$ cat src/rtl/chroma_upsample_pkg.sv
// Shared types for the chroma upsampler: mode and channel encodings plus FSM state codes.
// Build option UPSAMPLE_ROUND_EN (consumed in upsample_row_calc) selects round-half-up averaging.
package chroma_upsample_pkg;

  typedef enum logic {
    BILINEAR = 1'b0,
    NEAREST  = 1'b1
  } upsample_mode_e;

  typedef enum logic [1:0] {
    CH_Y  = 2'd0,
    CH_CB = 2'd1,
    CH_CR = 2'd2
  } ch_e;

  typedef logic [0:0] state_e;
  localparam state_e IDLE = 1'b0;
  localparam state_e EMIT = 1'b1;

endpackage

$ cat src/rtl/upsample_row_calc.sv
// Purpose: one 2x-upsampled output row from a SRC_DIM x SRC_DIM block (bilinear or replicate).
// Latency: combinational. Backpressure: none. UPSAMPLE_ROUND_EN selects (x+y+1)>>1 averaging.
module upsample_row_calc
  import chroma_upsample_pkg::*;
#(
  parameter int SRC_DIM = 4,
  parameter int PIX_W   = 8,
  localparam int DST_DIM = 2 * SRC_DIM,
  localparam int ROW_W   = $clog2(DST_DIM),
  localparam int SI_W    = $clog2(SRC_DIM)
) (
  input  logic [SRC_DIM-1:0][SRC_DIM-1:0][PIX_W-1:0] blk,
  input  logic [ROW_W-1:0]                           row_idx,
  input  logic                                       mode,
  output logic [DST_DIM-1:0][PIX_W-1:0]              row
);

  function automatic logic [PIX_W-1:0] avg(input logic [PIX_W-1:0] x, input logic [PIX_W-1:0] y);
    logic [PIX_W:0] s;
`ifdef UPSAMPLE_ROUND_EN
    s = {1'b0, x} + {1'b0, y} + {{PIX_W{1'b0}}, 1'b1};
`else
    s = {1'b0, x} + {1'b0, y};
`endif
    return PIX_W'(s >> 1);
  endfunction

  logic [SI_W-1:0] si;
  logic [SI_W-1:0] i1;
  logic            odd_row;

  assign si      = row_idx[ROW_W-1:1];
  assign odd_row = row_idx[0];
  // Bottom edge clamps to the last source row instead of reading past the block.
  assign i1      = (si == SI_W'(SRC_DIM - 1)) ? si : si + SI_W'(1);

  for (genvar j = 0; j < DST_DIM; j++) begin : g_col
    localparam logic [SI_W-1:0] SJ = SI_W'(j / 2);
    localparam logic [SI_W-1:0] J1 = (j / 2 + 1 > SRC_DIM - 1) ? SI_W'(SRC_DIM - 1) : SI_W'(j / 2 + 1);

    logic [PIX_W-1:0] pix_a;
    logic [PIX_W-1:0] pix_c;
    logic [PIX_W-1:0] r1;
    logic [PIX_W-1:0] r2;
    logic [PIX_W-1:0] pix_bil;

    assign pix_a = blk[si][SJ];
    assign pix_c = blk[i1][SJ];

    if (j % 2 == 0) begin : g_even
      assign r1 = pix_a;
      assign r2 = pix_c;
    end else begin : g_odd
      logic [PIX_W-1:0] pix_b;
      logic [PIX_W-1:0] pix_d;
      assign pix_b = blk[si][J1];
      assign pix_d = blk[i1][J1];
      assign r1    = avg(pix_a, pix_b);
      assign r2    = avg(pix_c, pix_d);
    end

    assign pix_bil = odd_row ? avg(r1, r2) : r1;
    assign row[j]  = (mode == 1'(NEAREST)) ? pix_a : pix_bil;
  end

endmodule

$ cat src/rtl/chroma_upsample_stream.sv
// Purpose: accept one Cb/Cr block, stream its 2x-upsampled rows; UPSAMPLE_ROUND_EN picks rounding.
// Latency: row 0 one cycle after accept. Backpressure: rows hold on !out_ready; in_ready tracks last-row handshake.
module chroma_upsample_stream
  import chroma_upsample_pkg::*;
#(
  parameter int SRC_DIM = 4,
  parameter int PIX_W   = 8,
  parameter int CH_W    = 2,
  localparam int DST_DIM = 2 * SRC_DIM,
  localparam int ROW_W   = $clog2(DST_DIM)
) (
  input  logic                                       clk,
  input  logic                                       rst_n,
  input  logic                                       in_valid,
  output logic                                       in_ready,
  input  logic [CH_W-1:0]                            in_ch,
  input  logic                                       in_mode,
  input  logic [SRC_DIM-1:0][SRC_DIM-1:0][PIX_W-1:0] in_block,
  output logic                                       out_valid,
  input  logic                                       out_ready,
  output logic [DST_DIM-1:0][PIX_W-1:0]              out_row,
  output logic [ROW_W-1:0]                           out_row_idx,
  output logic [CH_W-1:0]                            out_ch,
  output logic                                       out_last,
  output logic                                       drop_pulse
);

  localparam logic [ROW_W-1:0] LAST_IDX = ROW_W'(DST_DIM - 1);

  state_e                                     state_q, state_d;
  logic [SRC_DIM-1:0][SRC_DIM-1:0][PIX_W-1:0] blk_q, blk_d;
  logic                                       mode_q, mode_d;
  logic [DST_DIM-1:0][PIX_W-1:0]              out_row_q, out_row_d;
  logic [ROW_W-1:0]                           row_idx_q, row_idx_d;
  logic [CH_W-1:0]                            out_ch_q, out_ch_d;
  logic                                       out_last_q, out_last_d;
  logic                                       drop_q, drop_d;

  logic                                       accept;
  logic                                       consume;
  logic                                       ch_ok;
  logic [ROW_W-1:0]                           nxt_idx;
  logic [SRC_DIM-1:0][SRC_DIM-1:0][PIX_W-1:0] calc_blk;
  logic [ROW_W-1:0]                           calc_idx;
  logic                                       calc_mode;
  logic [DST_DIM-1:0][PIX_W-1:0]              calc_row;

  assign in_ready = (state_q == IDLE) || ((state_q == EMIT) && out_last_q && out_ready);
  assign accept   = in_valid && in_ready;
  assign consume  = (state_q == EMIT) && out_ready;
  assign ch_ok    = (in_ch == CH_W'(CH_CB)) || (in_ch == CH_W'(CH_CR));
  assign nxt_idx  = row_idx_q + ROW_W'(1);

  // On accept, row 0 is computed straight from the input so it can register without a bubble.
  always_comb begin
    calc_blk  = blk_q;
    calc_idx  = nxt_idx;
    calc_mode = mode_q;
    if (accept) begin
      calc_blk  = in_block;
      calc_idx  = '0;
      calc_mode = in_mode;
    end
  end

  upsample_row_calc #(
    .SRC_DIM (SRC_DIM),
    .PIX_W   (PIX_W)
  ) u_row_calc (
    .blk     (calc_blk),
    .row_idx (calc_idx),
    .mode    (calc_mode),
    .row     (calc_row)
  );

  always_comb begin
    state_d    = state_q;
    blk_d      = blk_q;
    mode_d     = mode_q;
    out_row_d  = out_row_q;
    row_idx_d  = row_idx_q;
    out_ch_d   = out_ch_q;
    out_last_d = out_last_q;
    drop_d     = 1'b0;
    if (accept) begin
      blk_d  = in_block;
      mode_d = in_mode;
      if (ch_ok) begin
        state_d    = EMIT;
        out_row_d  = calc_row;
        row_idx_d  = '0;
        out_ch_d   = in_ch;
        out_last_d = 1'b0;
      end else begin
        state_d    = IDLE;
        out_last_d = 1'b0;
        drop_d     = 1'b1;
      end
    end else if (consume) begin
      if (out_last_q) begin
        state_d    = IDLE;
        out_last_d = 1'b0;
      end else begin
        out_row_d  = calc_row;
        row_idx_d  = nxt_idx;
        out_last_d = (nxt_idx == LAST_IDX);
      end
    end
  end

  always_ff @(posedge clk or negedge rst_n) begin
    if (!rst_n) begin
      state_q    <= IDLE;
      mode_q     <= 1'b0;
      out_row_q  <= '0;
      row_idx_q  <= '0;
      out_ch_q   <= '0;
      out_last_q <= 1'b0;
      drop_q     <= 1'b0;
    end else begin
      state_q    <= state_d;
      mode_q     <= mode_d;
      out_row_q  <= out_row_d;
      row_idx_q  <= row_idx_d;
      out_ch_q   <= out_ch_d;
      out_last_q <= out_last_d;
      drop_q     <= drop_d;
    end
  end

  // Block buffer is only read while EMIT, so it needs no reset.
  always_ff @(posedge clk) begin
    blk_q <= blk_d;
  end

  assign out_valid   = (state_q == EMIT);
  assign out_row     = out_row_q;
  assign out_row_idx = row_idx_q;
  assign out_ch      = out_ch_q;
  assign out_last    = out_last_q;
  assign drop_pulse  = drop_q;

endmodule

$ cat config.mk
export PLATFORM = asap7
export DESIGN_NAME = chroma_upsample_stream
export DESIGN_NICKNAME = d
export VERILOG_FILES = /design/src/rtl/chroma_upsample_pkg.sv /design/src/rtl/upsample_row_calc.sv /design/src/rtl/chroma_upsample_stream.sv
export SDC_FILE = /design/constraint.sdc
export NUM_CORES = 1
export LEC_CHECK = 0
export BUFFER_PORTS_ARGS = -buffer_cell BUFx3_ASAP7_75t_R
export CORE_ASPECT_RATIO = 0.7
export CORE_UTILIZATION = 45
export CORNER = BC
export DETAILED_ROUTE_END_ITERATION = 8
export PLACE_DENSITY = 0.69
export SETUP_SLACK_MARGIN = 20.0
export SLEW_MARGIN = 0
export SYNTH_ARGS = -nofsm -noshare
export SYNTH_HDL_FRONTEND = slang
export SYNTH_SLANG_ARGS = --single-unit
$ cat constraint.sdc
# times in ps, capacitances in fF
create_clock -name clk -period 740 [get_ports clk]
set_input_delay 222 -clock clk [delete_from_list [all_inputs] [get_ports clk]]
set_output_delay 222 -clock clk [all_outputs]
set_load 5 [all_outputs]
==> summary.txt, run 1 <==
Status
  – Run status: finished clean

Finish
  – Diode insertion count for antenna repair: 0
  – Area added between synthesis and finish: 13.59%
  – Fraction of final layout cells sized beyond drive strength 1: 0.4235
  – Fill cell count: 2,362
  – Net total in the final layout: 2,024
  – Area of all placed cells without fillers: 241.3 um^2

STA
  – Number of hold violations in the final report: 0
  – Share of the clock period used by the worst path: 0.9444
  – Transition time at the pin with the least slew margin: 242.6 ps
  – Crit path setup slack, layout: 41.11 ps
  – Number of slew-limit violations in the final report: 0
  – Relative slew margins: 0.2420
  – Worst Skew: 7.298 ps
  – Timing-limited maximum frequency: 1431 MHz
  – Number of setup violations in the final report: 0
  – Post-layout minimum cycle time: 698.9 ps
  – Summed negative setup slack over all endpoints: 0 ps
  – RSZ-0062 raised after global routing: false
  – Worst hold margin: 35.57 ps

Clock network
  – Clk Latency, worst-skew pair: 64 ps
  – Hold Buf Count CTS: 0
  – Number of H-tree levels: 4
  – Clock buffer depth: 2
  – CTS-repair resized insts: 0
  – Num CTS Buffers: 17
  – Post-CTS repair timing setup buffer count: 0
  – CTS tree: built
  – Number of clock sinks: 193
  – Buffer type at the clock tree root: BUFx8_ASAP7_75t_R
  – Clock-pin slew reported for the worst setup and hold paths after clock tree synthesis: 12 ps

Run
  – Max-capacitance violation count: 0

Place
  – Placed Area: 231.3 um^2
  – Dpl hpwl: 4362 um
  – Gp weighted congestion: 0.6132
  – Number of port buffers: 207
  – Setup slack at placement: 5.610 ps

Setup path
  – Maximum fanout along the worst path: 63
  – Slowest cell on the critical path: FAx1_ASAP7_75t_R
  – Arrival time at the worst endpoint: 741 ps
  – Launch point of the worst reg-to-reg path: out_row_idx[0]$_DFFE_PN0P_
  – Slowest Stage Delay on Critical Path: 57 ps
  – Internal reg-to-reg setup slack: 121 ps
  – Startpoint Class: input pin
  – CP Data Required Time: 782 ps
  – CP Buf/Inv Count: 6
  – Nature of the critical path endpoint: flop
  – CP Class: in -> reg
  – Library cell appearing most often on the critical path: FAx1_ASAP7_75t_R
  – Source of the critical timing path: out_ready
  – Category of cells accounting for the largest share of critical-path delay: adder cells
  – Cell chain of the critical path: BUFx3, INVx8, OA21x2, BUFx6f, OR3x1, AND2x2, AOI21x1, INVx1, FAx1, INVx1, FAx1, FAx1, INVx1, FAx1, OR2x2, AO32x1, AO31x2, MAJx2, XNOR2x1, OA211x2, OA22x2

Yosys
  – Post-synthesis instance total: 1,662
  – Top cell type's share of synthesized area: 0.1757
  – Biggest area consumer among synthesized cells: DFFHQNx1_ASAP7_75t_R
  – Dominant combinational cell family by area after synthesis: compound AO/OA/AOI/OAI gates
  – Top_reg_cell synth: DFFHQNx1_ASAP7_75t_R
  – Count of yosys warnings during synthesis: 1
  – Mean instance size in the synthesized netlist: 0.1278 um^2
  – Post-synthesis cell area: 212.4 um^2
  – Cell types with the largest area share after synthesis: DFFHQNx1_ASAP7_75t_R 18%, DFFASRHQNx1_ASAP7_75t_R 12%, OA21x2_ASAP7_75t_R 6.6%, XNOR2x2_ASAP7_75t_R 6.0%, NAND2x1_ASAP7_75t_R 5.8%
  – Simple-gate share of the synthesized area: 0.1726
  – Most common library cells after synthesis: 199 x INVx1_ASAP7_75t_R, 141 x NAND2x1_ASAP7_75t_R, 137 x OA21x2_ASAP7_75t_R
  – Synthesized-area fraction occupied by adder cells: 0.06775
  – Xor/xnor cell area share of the yosys netlist: 0.07269
  – Share of the synthesized area in compound gates (AO/OA/AOI/OAI): 0.3016
  – Fraction of registers with async set/reset: 0.3368
  – Number of distinct library cells after synthesis: 52
  – Most repeated cell in the gate-level netlist after synthesis: INVx1_ASAP7_75t_R
  – Flop and latch count out of synthesis: 193
  – Part of the Yosys area used for sequential elements: 0.2917

Worst hold path
  – Startpoint of the tightest hold check path: blk_q[14]$_DFF_P_
  – Worst min-delay path class: reg -> reg

Global routing
  – All-layer global routing usage: 0.1190
  – Overall overflow remaining after global route: 0
  – Pin count of the biggest net entering global routing: 66
  – First-pass GRT wire length: 8389 um
  – Via count of the first global-routing pass: 14,670

Die
  – Core Footprint: 468.9 um^2
  – Overall die width: 27.97 um
  – Die extent in y: 20.18 um
  – Effective utilization at floorplan: 0.4530
  – Floorplan row count: 67
  – Die Footprint: 564.3 um^2
  – I/O pins: 208

Routing
  – Final routed wire length divided by cell count: 2.798 um
  – Wirelength, routed: 5682 um
  – Post-route ant nets: 0
  – Vias per cell: 8.097
  – Number of iterations in the first detailed-routing pass: 4
  – Drt initial violations: 451
  – Number of vias in the routed layout: 16,450
  – DRC viols: 0
[layer usage]
| metal | vias to the layer above | part of all wire | routed length, um | GRT usage |
|---|---|---|---|---|
| M1 | 5892 | - | - | - |
| M2 | 9110 | 0.37 | 2128 | 0.2784 |
| M3 | 1246 | 0.49 | 2777 | 0.2423 |
| M4 | 195 | 0.11 | 627 | 0.03637 |
| M5 | 2 | 0.026 | 146 | 0.02070 |
| M6 | 0 | 0.00053 | 3 | 0 |
| M7 | - | 0 | 0 | 0 |
[state kept, by name, indices dropped and copies added (netlist names)]
| register | cells |
|---|---|
| out_row_idx | 3 |
| mode_q | 1 |
| drop_pulse | 1 |
| out_valid | 1 |
| out_ch | 2 |
| out_row | 56 |
| out_last | 1 |
| blk_q | 128 |
[through the flow]
| step | utilization | cells |
|---|---|---|
| floorplan | - | 1726 |
| global placement | 0.4934 | 1999 |
| detailed placement | 0.4934 | 1999 |
| CTS | 0.5146 | 2031 |
| global route | 0.5146 | 2031 |
| finish | 0.5146 | 2031 |
[logic make-up (layout without fill, tap and decap cells)]
kind of cell / count (synthesis) / count (layout)
buffers and inverters: 343 / 480
adders and majority gates: 88 / 88
other: 1 / 65
DFF: 193 / 193
xor gates and xnor gates: 96 / 96
AOI/OAI and AO/OA: 536 / 536
and+or+nand+nor: 405 / 405
[cell usage in the layout (no fill, tap or decap), types with 6 or more instances in the layout]
cell type                instances
OR2x2_ASAP7_75t_R               40
AOI21x1_ASAP7_75t_R             46
BUFx16f_ASAP7_75t_R             16
BUFx3_ASAP7_75t_R              235
OA21x2_ASAP7_75t_R             137
NAND2x1_ASAP7_75t_R            140
INVx2_ASAP7_75t_R                6
AO211x2_ASAP7_75t_R              7
TIEHIx1_ASAP7_75t_R             65
OA211x2_ASAP7_75t_R             82
INVx1_ASAP7_75t_R              196
OA31x2_ASAP7_75t_R               7
OA222x2_ASAP7_75t_R             10
AO22x1_ASAP7_75t_R               9
DFFHQNx1_ASAP7_75t_R           128
AND2x2_ASAP7_75t_R              47
FAx1_ASAP7_75t_R                39
BUFx24_ASAP7_75t_R               7
AOI22x1_ASAP7_75t_R             15
AO31x2_ASAP7_75t_R               6
AOI221x1_ASAP7_75t_R            15
NOR3x1_ASAP7_75t_R               6
AO221x1_ASAP7_75t_R             10
AO21x1_ASAP7_75t_R             104
AOI211x1_ASAP7_75t_R             9
BUFx6f_ASAP7_75t_R               9
OAI22x1_ASAP7_75t_R             14
OAI21x1_ASAP7_75t_R             29
NOR2x1_ASAP7_75t_R              48
OR3x1_ASAP7_75t_R               67
XOR2x2_ASAP7_75t_R              14
DFFASRHQNx1_ASAP7_75t_R         65
AO32x1_ASAP7_75t_R              18
XNOR2x2_ASAP7_75t_R             79
AND3x1_ASAP7_75t_R              35
OA22x2_ASAP7_75t_R              12
MAJx2_ASAP7_75t_R               49
[worst reg2reg max path: stages (launching register included)]
cell and delay [ps]:
DFFASRHQNx1_ASAP7_75t_R 68, XOR2x1_ASAP7_75t_R 31, BUFx3_ASAP7_75t_R 40, AND2x2_ASAP7_75t_R 44, AND2x2_ASAP7_75t_R 35, AO32x1_ASAP7_75t_R 30
INVx1_ASAP7_75t_R 7, OA21x2_ASAP7_75t_R 23, NOR2x1_ASAP7_75t_R 14, FAx1_ASAP7_75t_R 27, INVx1_ASAP7_75t_R 17, FAx1_ASAP7_75t_R 57
FAx1_ASAP7_75t_R 32, INVx1_ASAP7_75t_R 15, FAx1_ASAP7_75t_R 29, OR2x2_ASAP7_75t_R 23, AO32x1_ASAP7_75t_R 23, AO31x2_ASAP7_75t_R 20
MAJx2_ASAP7_75t_R 19, XNOR2x1_ASAP7_75t_R 15, OA211x2_ASAP7_75t_R 19, OA22x2_ASAP7_75t_R 17
[layout make-up]
class | count | area (um^2) | area share
multi-input cells | 1125 | 130.6 | 0.5413
flip-flops and latches | 193 | 61.97 | 0.2568
repair buffers | 244 | 21.87 | 0.09064
inverters | 204 | 9.156 | 0.03795
clock buffers | 25 | 8.442 | 0.03499
well taps | 168 | 4.899 | 0.02030
tie cells | 65 | 2.843 | 0.01178
clock inverters | 7 | 1.502 | 0.006224
[path summary, 6_finish.rpt]
kind,depth (start not counted),end
worst max-delay path,21,out_row[14]$_DFFE_PN0P_
worst min-delay path,1,blk_q[14]$_DFF_P_
worst min register to register,1,blk_q[14]$_DFF_P_
max in group asynchronous,1,out_ch[0]$_DFFE_PN0P_
min in group asynchronous,1,drop_pulse$_DFF_PN0_
worst max register to register,21,out_row[14]$_DFFE_PN0P_
Power of run 1 is left out: the tool's default activity adds up to more than one toggle a clock period on the data nets, which glitch-free logic cannot reach.
==> run 2, diff against run 1 <==
--- a/config.mk
+++ b/config.mk
@@ -7,10 +7,10 @@
 export LEC_CHECK = 0
 export BUFFER_PORTS_ARGS = -buffer_cell BUFx3_ASAP7_75t_R
 export CORE_ASPECT_RATIO = 0.7
-export CORE_UTILIZATION = 45
+export CORE_UTILIZATION = 54
 export CORNER = BC
 export DETAILED_ROUTE_END_ITERATION = 8
-export PLACE_DENSITY = 0.69
+export PLACE_DENSITY = 0.8
 export SETUP_SLACK_MARGIN = 20.0
 export SLEW_MARGIN = 0
 export SYNTH_ARGS = -nofsm -noshare
==> run 2 against run 1 <==
Against the previous run: non-clock buffer count increased by 4; register-to-register slack got worse by 4 ps; worst hold slack got worse by 0.16 ps.
==> summary.txt, run 2 (synthesized netlist as in run 1, its figures left out) <==
Routing
  – Number of iterations in the first detailed-routing pass: 4 (unchanged)
  – Vias per cell: 8.377 (+3.5%)
  – M4 wirelength from detailed routing: 772 um (+23%)
  – M2 WL: 1837 um (-14%)
  – Wirelength, routed: 5517 um (-2.9%)
  – Drt initial violations: 384 (-15%)
  – DR WL M3: 2709 um (-2.4%)
  – Final routed wire length divided by cell count: 2.774 um (-0.85%)
  – DRC viols: 0 (unchanged)
  – Post-route ant nets: 0 (unchanged)
  – Number of vias in the routed layout: 16,660 (+1.3%)

STA
  – Number of setup violations in the final report: 0 (unchanged)
  – Transition time at the pin with the least slew margin: 256.3 ps (+13.71 ps)
  – Worst hold margin: 35.41 ps (-0.1644 ps)
  – Relative slew margins: 0.1992 (-0.04284)
  – Timing-limited maximum frequency: 1476 MHz (+3.1%)
  – Worst Skew: 8.200 ps (+0.9018 ps)
  – Share of the clock period used by the worst path: 0.9159 (-0.02859)
  – Post-layout minimum cycle time: 677.7 ps (-21.15 ps)
  – Summed negative setup slack over all endpoints: 0 ps (unchanged)
  – Number of hold violations in the final report: 0 (unchanged)
  – Number of slew-limit violations in the final report: 0 (unchanged)
  – RSZ-0062 raised after global routing: false

Place
  – Number of port buffers: 207 (unchanged)
  – Dpl hpwl: 4256 um (-2.4%)
  – Gp weighted congestion: 0.6109 (-0.38%)

Clock network
  – CTS tree: built
  – Post-CTS repair timing setup buffer count: 0 (unchanged)
  – Number of clock sinks: 193 (unchanged)
  – Num CTS Buffers: 17 (unchanged)
  – Clock buffer depth: 2 (unchanged)
  – Number of H-tree levels: 4 (unchanged)
  – Clock-pin slew reported for the worst setup and hold paths after clock tree synthesis: 14 ps (about the same)
  – CTS-repair resized insts: 0 (unchanged)
  – Clk Latency, worst-skew pair: 65 ps (about the same)
  – Buffer type at the clock tree root: BUFx8_ASAP7_75t_R
  – Hold Buf Count CTS: 0 (unchanged)

Global routing
  – Global routing usage on M3: 0.2779 (+0.03562)
  – All-layer global routing usage: 0.1359 (+0.01689)
  – Layer with the highest usage: M2
  – Global-route M2 utilization: 0.3121 (+0.03375)
  – First-pass GRT wire length: 8145 um (-2.9%)
  – Via count of the first global-routing pass: 14,840 (+1.2%)
  – Pin count of the biggest net entering global routing: 66 (unchanged)
  – Overall overflow remaining after global route: 0 (unchanged)
  – GRT M4 Usage: 0.04165 (+0.005281)

Setup path
  – Reg2Reg Capture Point: out_row[14]$_DFFE_PN0P_
  – Arrival time at the worst endpoint: 719 ps (-22 ps)
  – Slowest cell on the critical path: FAx1_ASAP7_75t_R
  – Slowest Stage Delay on Critical Path: 57 ps (about the same)
  – CP Data Required Time: 782 ps (about the same)
  – CP Class: in -> reg
  – Category of cells accounting for the largest share of critical-path delay: adder cells
  – Launch point of the worst reg-to-reg path: out_row_idx[0]$_DFFE_PN0P_
  – Cell chain of the critical path: BUFx3, INVx8, OA21x2, INVx4, NAND2x2, BUFx6f, NAND2x2, OA21x2, AO32x1, AOI21x1, NOR2x1, FAx1, INVx1, FAx1, FAx1, FAx1, INVx1, FAx1, FAx1, XOR2x2, XNOR2x2, OA211x2, AOI211x1, AO21x1
  – Library cell appearing most often on the critical path: FAx1_ASAP7_75t_R
  – CP Buf/Inv Count: 6 (unchanged)
  – Startpoint Class: input pin
  – Internal reg-to-reg setup slack: 117 ps (-4 ps)
  – Number of cells traversed by the worst register-to-register path: 18 (-14%)
  – Maximum fanout along the worst path: 14 (-78%)
  – Nature of the critical path endpoint: flop

Finish
  – Area added between synthesis and finish: 12.16%
  – Fill cell count: 1,995 (-16%)
  – Reg with most FFs: blk_q
  – Most common library cell in the layout ignoring fill and taps: BUFx3_ASAP7_75t_R
  – Max FFs per register: 128 (unchanged)
  – Fraction of final layout cells sized beyond drive strength 1: 0.4247 (+0.001235)
  – Net total in the final layout: 2,028 (+0.20%)
  – Footprint of the flip-flops and latches: 61.97 um^2 (unchanged)
  – Diode insertion count for antenna repair: 0 (unchanged)
  – Area of the multi-input gates: 130.6 um^2 (unchanged)
  – Most used cells in the layout excluding fill and tap cells: 242 x BUFx3_ASAP7_75t_R, 196 x INVx1_ASAP7_75t_R, 140 x NAND2x1_ASAP7_75t_R

Die
  – Floorplan row count: 61 (-9.0%)
  – I/O pins: 208 (unchanged)
  – Die Footprint: 478.0 um^2 (-15%)
  – Core Footprint: 389.5 um^2 (-17%)
  – Overall die width: 25.71 um (-8.1%)
  – Die extent in y: 18.59 um (-7.8%)
  – Effective utilization at floorplan: 0.5453 (+0.09227)

Status
  – Run status: finished clean

Worst hold path
  – Endpoint, Worst Hold: blk_q[13]$_DFF_P_
  – Worst min-delay path class: reg -> reg
  – Startpoint of the tightest hold check path: blk_q[13]$_DFF_P_
  – Worst hold path depth: 1 (unchanged)

Run
  – Max-capacitance violation count: 0 (unchanged)
[run 2: cell types whose count changed in the layout (fill, tap and decap cells not counted)]
cell | previous run | this run
BUFx4f_ASAP7_75t_R | 0 | 1
BUFx3_ASAP7_75t_R | 235 | 242
BUFx6f_ASAP7_75t_R | 9 | 6
CKINVDCx5p33_ASAP7_75t_R | 1 | 0
INVx3_ASAP7_75t_R | 0 | 2
CKINVDCx9p33_ASAP7_75t_R | 1 | 0
CKINVDCx8_ASAP7_75t_R | 1 | 2
CKINVDCx6p67_ASAP7_75t_R | 0 | 2
BUFx24_ASAP7_75t_R | 7 | 0
BUFx2_ASAP7_75t_R | 1 | 0
INVx6_ASAP7_75t_R | 0 | 3
CKINVDCx10_ASAP7_75t_R | 0 | 1
[run 2: routing by layer]
layer  part of all wire  vias up
M1                    -     5902
M2                 0.33     9090
M3                 0.49     1443
M4                 0.14      225
M5                0.035        2
M6              0.00036        0
M7                    0        -
[run 2: how the worst max path moves through the flow]
stage               from                      end  slack (ps)  cells past startpoint
2_1_floorplan  out_ready  out_row[44]$_DFFE_PN0P_          10                     26
3_3_place_gp   out_ready  out_row[44]$_DFFE_PN0P_          13                     19
3_5_place_dp   out_ready  out_row[44]$_DFFE_PN0P_           5                     19
4_1_cts        out_ready  out_row[44]$_DFFE_PN0P_          64                     19
5_1_grt        out_ready  out_row[14]$_DFFE_PN0P_          49                     24
6_report       out_ready  out_row[44]$_DFFE_PN0P_          62                     24
[run 2: per-stage QoR]
| step | instance area (um^2) | setup WS (ps) | utilization | cells |
|---|---|---|---|---|
| floorplan | 216.1 | 9.856 | - | 1726 |
| global placement | 230.2 | 12.52 | 0.5909 | 1957 |
| detailed placement | 230.2 | 5.474 | 0.5909 | 1957 |
| CTS | 238.2 | 64.20 | 0.6116 | 1989 |
| global route | 238.2 | 48.92 | 0.6116 | 1989 |
| finish | 238.2 | 62.26 | 0.6116 | 1989 |
[run 2: worst reg2reg max path, stage by stage (launching register included)]
cell                     delay [ps]
DFFASRHQNx1_ASAP7_75t_R          69
XOR2x1_ASAP7_75t_R               30
BUFx3_ASAP7_75t_R                39
NAND2x1_ASAP7_75t_R              91
OA22x2_ASAP7_75t_R               38
OA22x2_ASAP7_75t_R               18
AND2x2_ASAP7_75t_R               20
INVx1_ASAP7_75t_R                26
FAx1_ASAP7_75t_R                 67
FAx1_ASAP7_75t_R                 32
INVx1_ASAP7_75t_R                15
FAx1_ASAP7_75t_R                 28
OR2x2_ASAP7_75t_R                23
AO32x1_ASAP7_75t_R               23
AO31x2_ASAP7_75t_R               19
MAJx2_ASAP7_75t_R                19
XNOR2x1_ASAP7_75t_R              15
OA211x2_ASAP7_75t_R              19
OA22x2_ASAP7_75t_R               17
[run 2: final cells by class]
cell class | instances | share of cell area
Sequential cell | 193 | 0.2601
Tap cell | 122 | 0.01493
Tie cell | 65 | 0.01193
Clock inverter | 14 | 0.01108
Inverter | 204 | 0.03843
Clock buffer | 18 | 0.02277
Multi-Input combinational cell | 1125 | 0.5482
Timing Repair Buffer | 248 | 0.09253
Power of run 2 is left out for the same reason.
==> run 3, diff against run 2 <==
--- a/config.mk
+++ b/config.mk
@@ -10,7 +10,7 @@
 export CORE_UTILIZATION = 54
 export CORNER = BC
 export DETAILED_ROUTE_END_ITERATION = 8
-export PLACE_DENSITY = 0.8
+export PLACE_DENSITY = 0.9
 export SETUP_SLACK_MARGIN = 20.0
 export SLEW_MARGIN = 0
 export SYNTH_ARGS = -nofsm -noshare
==> run 3 against run 2 <==
Against the previous run: fmax decreased by 1.4%; global-route usage increased by 0.090 points; non-clock buffer count decreased by 4.
==> summary.txt, run 3 (synthesized netlist as in run 1, its figures left out) <==
Finish
  – Most used cells in the layout excluding fill and tap cells: 239 x BUFx3_ASAP7_75t_R, 196 x INVx1_ASAP7_75t_R, 140 x NAND2x1_ASAP7_75t_R
  – Net total in the final layout: 2,024 (-0.20%)
  – Reg with most FFs: blk_q
  – Fill cell count: 1,827 (-8.4%)
  – Most common library cell in the layout ignoring fill and taps: BUFx3_ASAP7_75t_R
  – Core Util, Final: 0.6125 (+0.0009730)
  – Diode insertion count for antenna repair: 0 (unchanged)
  – Final Non-Filler Cells: 1,985 (-0.20%)
  – Max FFs per register: 128 (unchanged)
  – Area added between synthesis and finish: 12.33%
  – Fraction of final layout cells sized beyond drive strength 1: 0.4235 (-0.001235)

Routing
  – Number of vias in the routed layout: 16,730 (+0.43%)
  – Vias per cell: 8.430 (+0.63%)
  – Drt initial violations: 481 (+25%)
  – DR WL M3: 2759 um (+1.8%)
  – M4 wirelength from detailed routing: 850 um (+10%)
  – Final routed wire length divided by cell count: 2.791 um (+0.62%)
  – Number of iterations in the first detailed-routing pass: 4 (unchanged)
  – M2 WL: 1713 um (-6.8%)
  – Post-route ant nets: 0 (unchanged)
  – Wirelength, routed: 5540 um (+0.42%)
  – DRC viols: 0 (unchanged)

Die
  – I/O pins: 208 (unchanged)
  – Core Footprint: 389.5 um^2 (unchanged)
  – Floorplan row count: 61 (unchanged)
  – Effective utilization at floorplan: 0.5453 (unchanged)
  – Die extent in y: 18.59 um (unchanged)
  – Overall die width: 25.71 um (unchanged)
  – Die Footprint: 478.0 um^2 (unchanged)

STA
  – Number of setup violations in the final report: 0 (unchanged)
  – Share of the clock period used by the worst path: 0.9289 (+0.01306)
  – RSZ-0062 raised after global routing: false
  – Relative slew margins: 0.2528 (+0.05359)
  – Number of hold violations in the final report: 0 (unchanged)
  – Transition time at the pin with the least slew margin: 239.1 ps (-17.15 ps)
  – Timing-limited maximum frequency: 1455 MHz (-1.4%)
  – Post-layout minimum cycle time: 687.4 ps (+9.665 ps)
  – Summed negative setup slack over all endpoints: 0 ps (unchanged)
  – Number of slew-limit violations in the final report: 0 (unchanged)
  – Worst Skew: 6.344 ps (-1.856 ps)

Clock network
  – Number of H-tree levels: 4 (unchanged)
  – Buffer type at the clock tree root: BUFx8_ASAP7_75t_R
  – Post-CTS repair timing setup buffer count: 0 (unchanged)
  – Num CTS Buffers: 17 (unchanged)
  – Clock-pin slew reported for the worst setup and hold paths after clock tree synthesis: 13 ps (about the same)
  – Clock buffer depth: 2 (unchanged)
  – Hold Buf Count CTS: 0 (unchanged)
  – CTS tree: built
  – CTS-repair resized insts: 0 (unchanged)
  – Number of clock sinks: 193 (unchanged)
  – Clk Latency, worst-skew pair: 63 ps (-2 ps)

Setup path
  – Slowest Stage Delay on Critical Path: 56 ps (about the same)
  – Library cell appearing most often on the critical path: FAx1_ASAP7_75t_R
  – Category of cells accounting for the largest share of critical-path delay: adder cells
  – Cell chain of the critical path: BUFx3, INVx2, BUFx6f, OR3x1, OA21x2, AO21x1, FAx1, INVx1, FAx1, FAx1, FAx1, INVx1, FAx1, FAx1, XOR2x2, XNOR2x2, OA211x2, AOI211x1, AO21x1
  – Maximum fanout along the worst path: 74 (+60)
  – CP Buf/Inv Count: 5 (-1)
  – Slowest cell on the critical path: FAx1_ASAP7_75t_R
  – CP Data Required Time: 782 ps (about the same)
  – Arrival time at the worst endpoint: 729 ps (+10 ps)
  – Startpoint Class: input pin
  – Nature of the critical path endpoint: flop
  – CP Class: in -> reg

Global routing
  – Pin count of the biggest net entering global routing: 75 (+14%)
  – All-layer global routing usage: 0.1368 (+0.0009007)
  – Via count of the first global-routing pass: 15,040 (+1.3%)
  – Overall overflow remaining after global route: 0 (unchanged)
  – First-pass GRT wire length: 8266 um (+1.5%)

Run
  – Max-capacitance violation count: 0 (unchanged)

Place
  – Dpl hpwl: 4212 um (-1.0%)
  – Gp weighted congestion: 0.6366 (+4.2%)
  – Number of port buffers: 207 (unchanged)
  – Number of placed instances, taps included: 1,953 (-0.20%)

Worst hold path
  – Worst min-delay path class: reg -> reg

Status
  – Run status: finished clean
## run 3: changes by cell type in the layout (fill, tap and decap cells not counted), moves of 2 or more
cell	delta
BUFx3_ASAP7_75t_R	-3
INVx3_ASAP7_75t_R	-2
INVx6_ASAP7_75t_R	-2
BUFx8_ASAP7_75t_R	+2
CKINVDCx5p33_ASAP7_75t_R	+4
## run 3: cell type report
class                   count  area (um^2)  share of cell area
clock buffers              21        6.167             0.02585
clock inverters            11        2.683             0.01124
inverters                 204        9.156             0.03837
multi-input cells        1125        130.6              0.5474
flip-flops and latches    193        61.97              0.2597
well taps                 122        3.558             0.01491
tie cells                  65        2.843             0.01191
repair buffers            244        21.64             0.09068
## run 3: worst register-to-register path: cells and delay by family (launching register included)
kind / cells / stage delay, ps
flops: 1 / 72
simple gates: 4 / 144
fa+ha+maj: 3 / 70
buf+inv: 3 / 88
xor+xnor: 4 / 134
compound gates: 5 / 78
## run 3: through the flow
step	hold WS, ps	area (um^2)	worst slack [ps]
2_1_floorplan	33.74	216.1	9.856
3_3_place_gp	34.47	229.8	15.89
3_5_place_dp	35.03	229.8	8.274
4_1_cts	35.38	238.6	63.94
5_1_grt	36.12	238.6	43.73
6_report	35.46	238.6	52.60
## run 3: metal layers
layer  vias to the layer above  global-route usage  part of all wire
M2                        9010              0.3095              0.31
M5                           0             0.03105             0.039
M4                         219             0.04061              0.15
M3                        1611              0.2852              0.50
M6                           0                   0                 0
M1                        5893                   -                 -
M7                           -                   0                 0
## run 3: path summary, 6_finish.rpt
check | startpoint | endpoint | slack, ps | cells past startpoint
worst min register to register | blk_q[5]$_DFF_P_ | blk_q[5]$_DFF_P_ | 35 | 1
worst min-delay path | blk_q[5]$_DFF_P_ | blk_q[5]$_DFF_P_ | 35 | 1
worst max register to register | out_row_idx[0]$_DFFE_PN0P_ | out_row[44]$_DFFE_PN0P_ | 138 | 19
max in group asynchronous | rst_n | out_row[49]$_DFFE_PN0P_ | 492 | 1
min in group asynchronous | rst_n | out_row[13]$_DFFE_PN0P_ | 170 | 1
worst max-delay path | in_valid | out_row[44]$_DFFE_PN0P_ | 53 | 19
Power of run 3 is left out for the same reason.
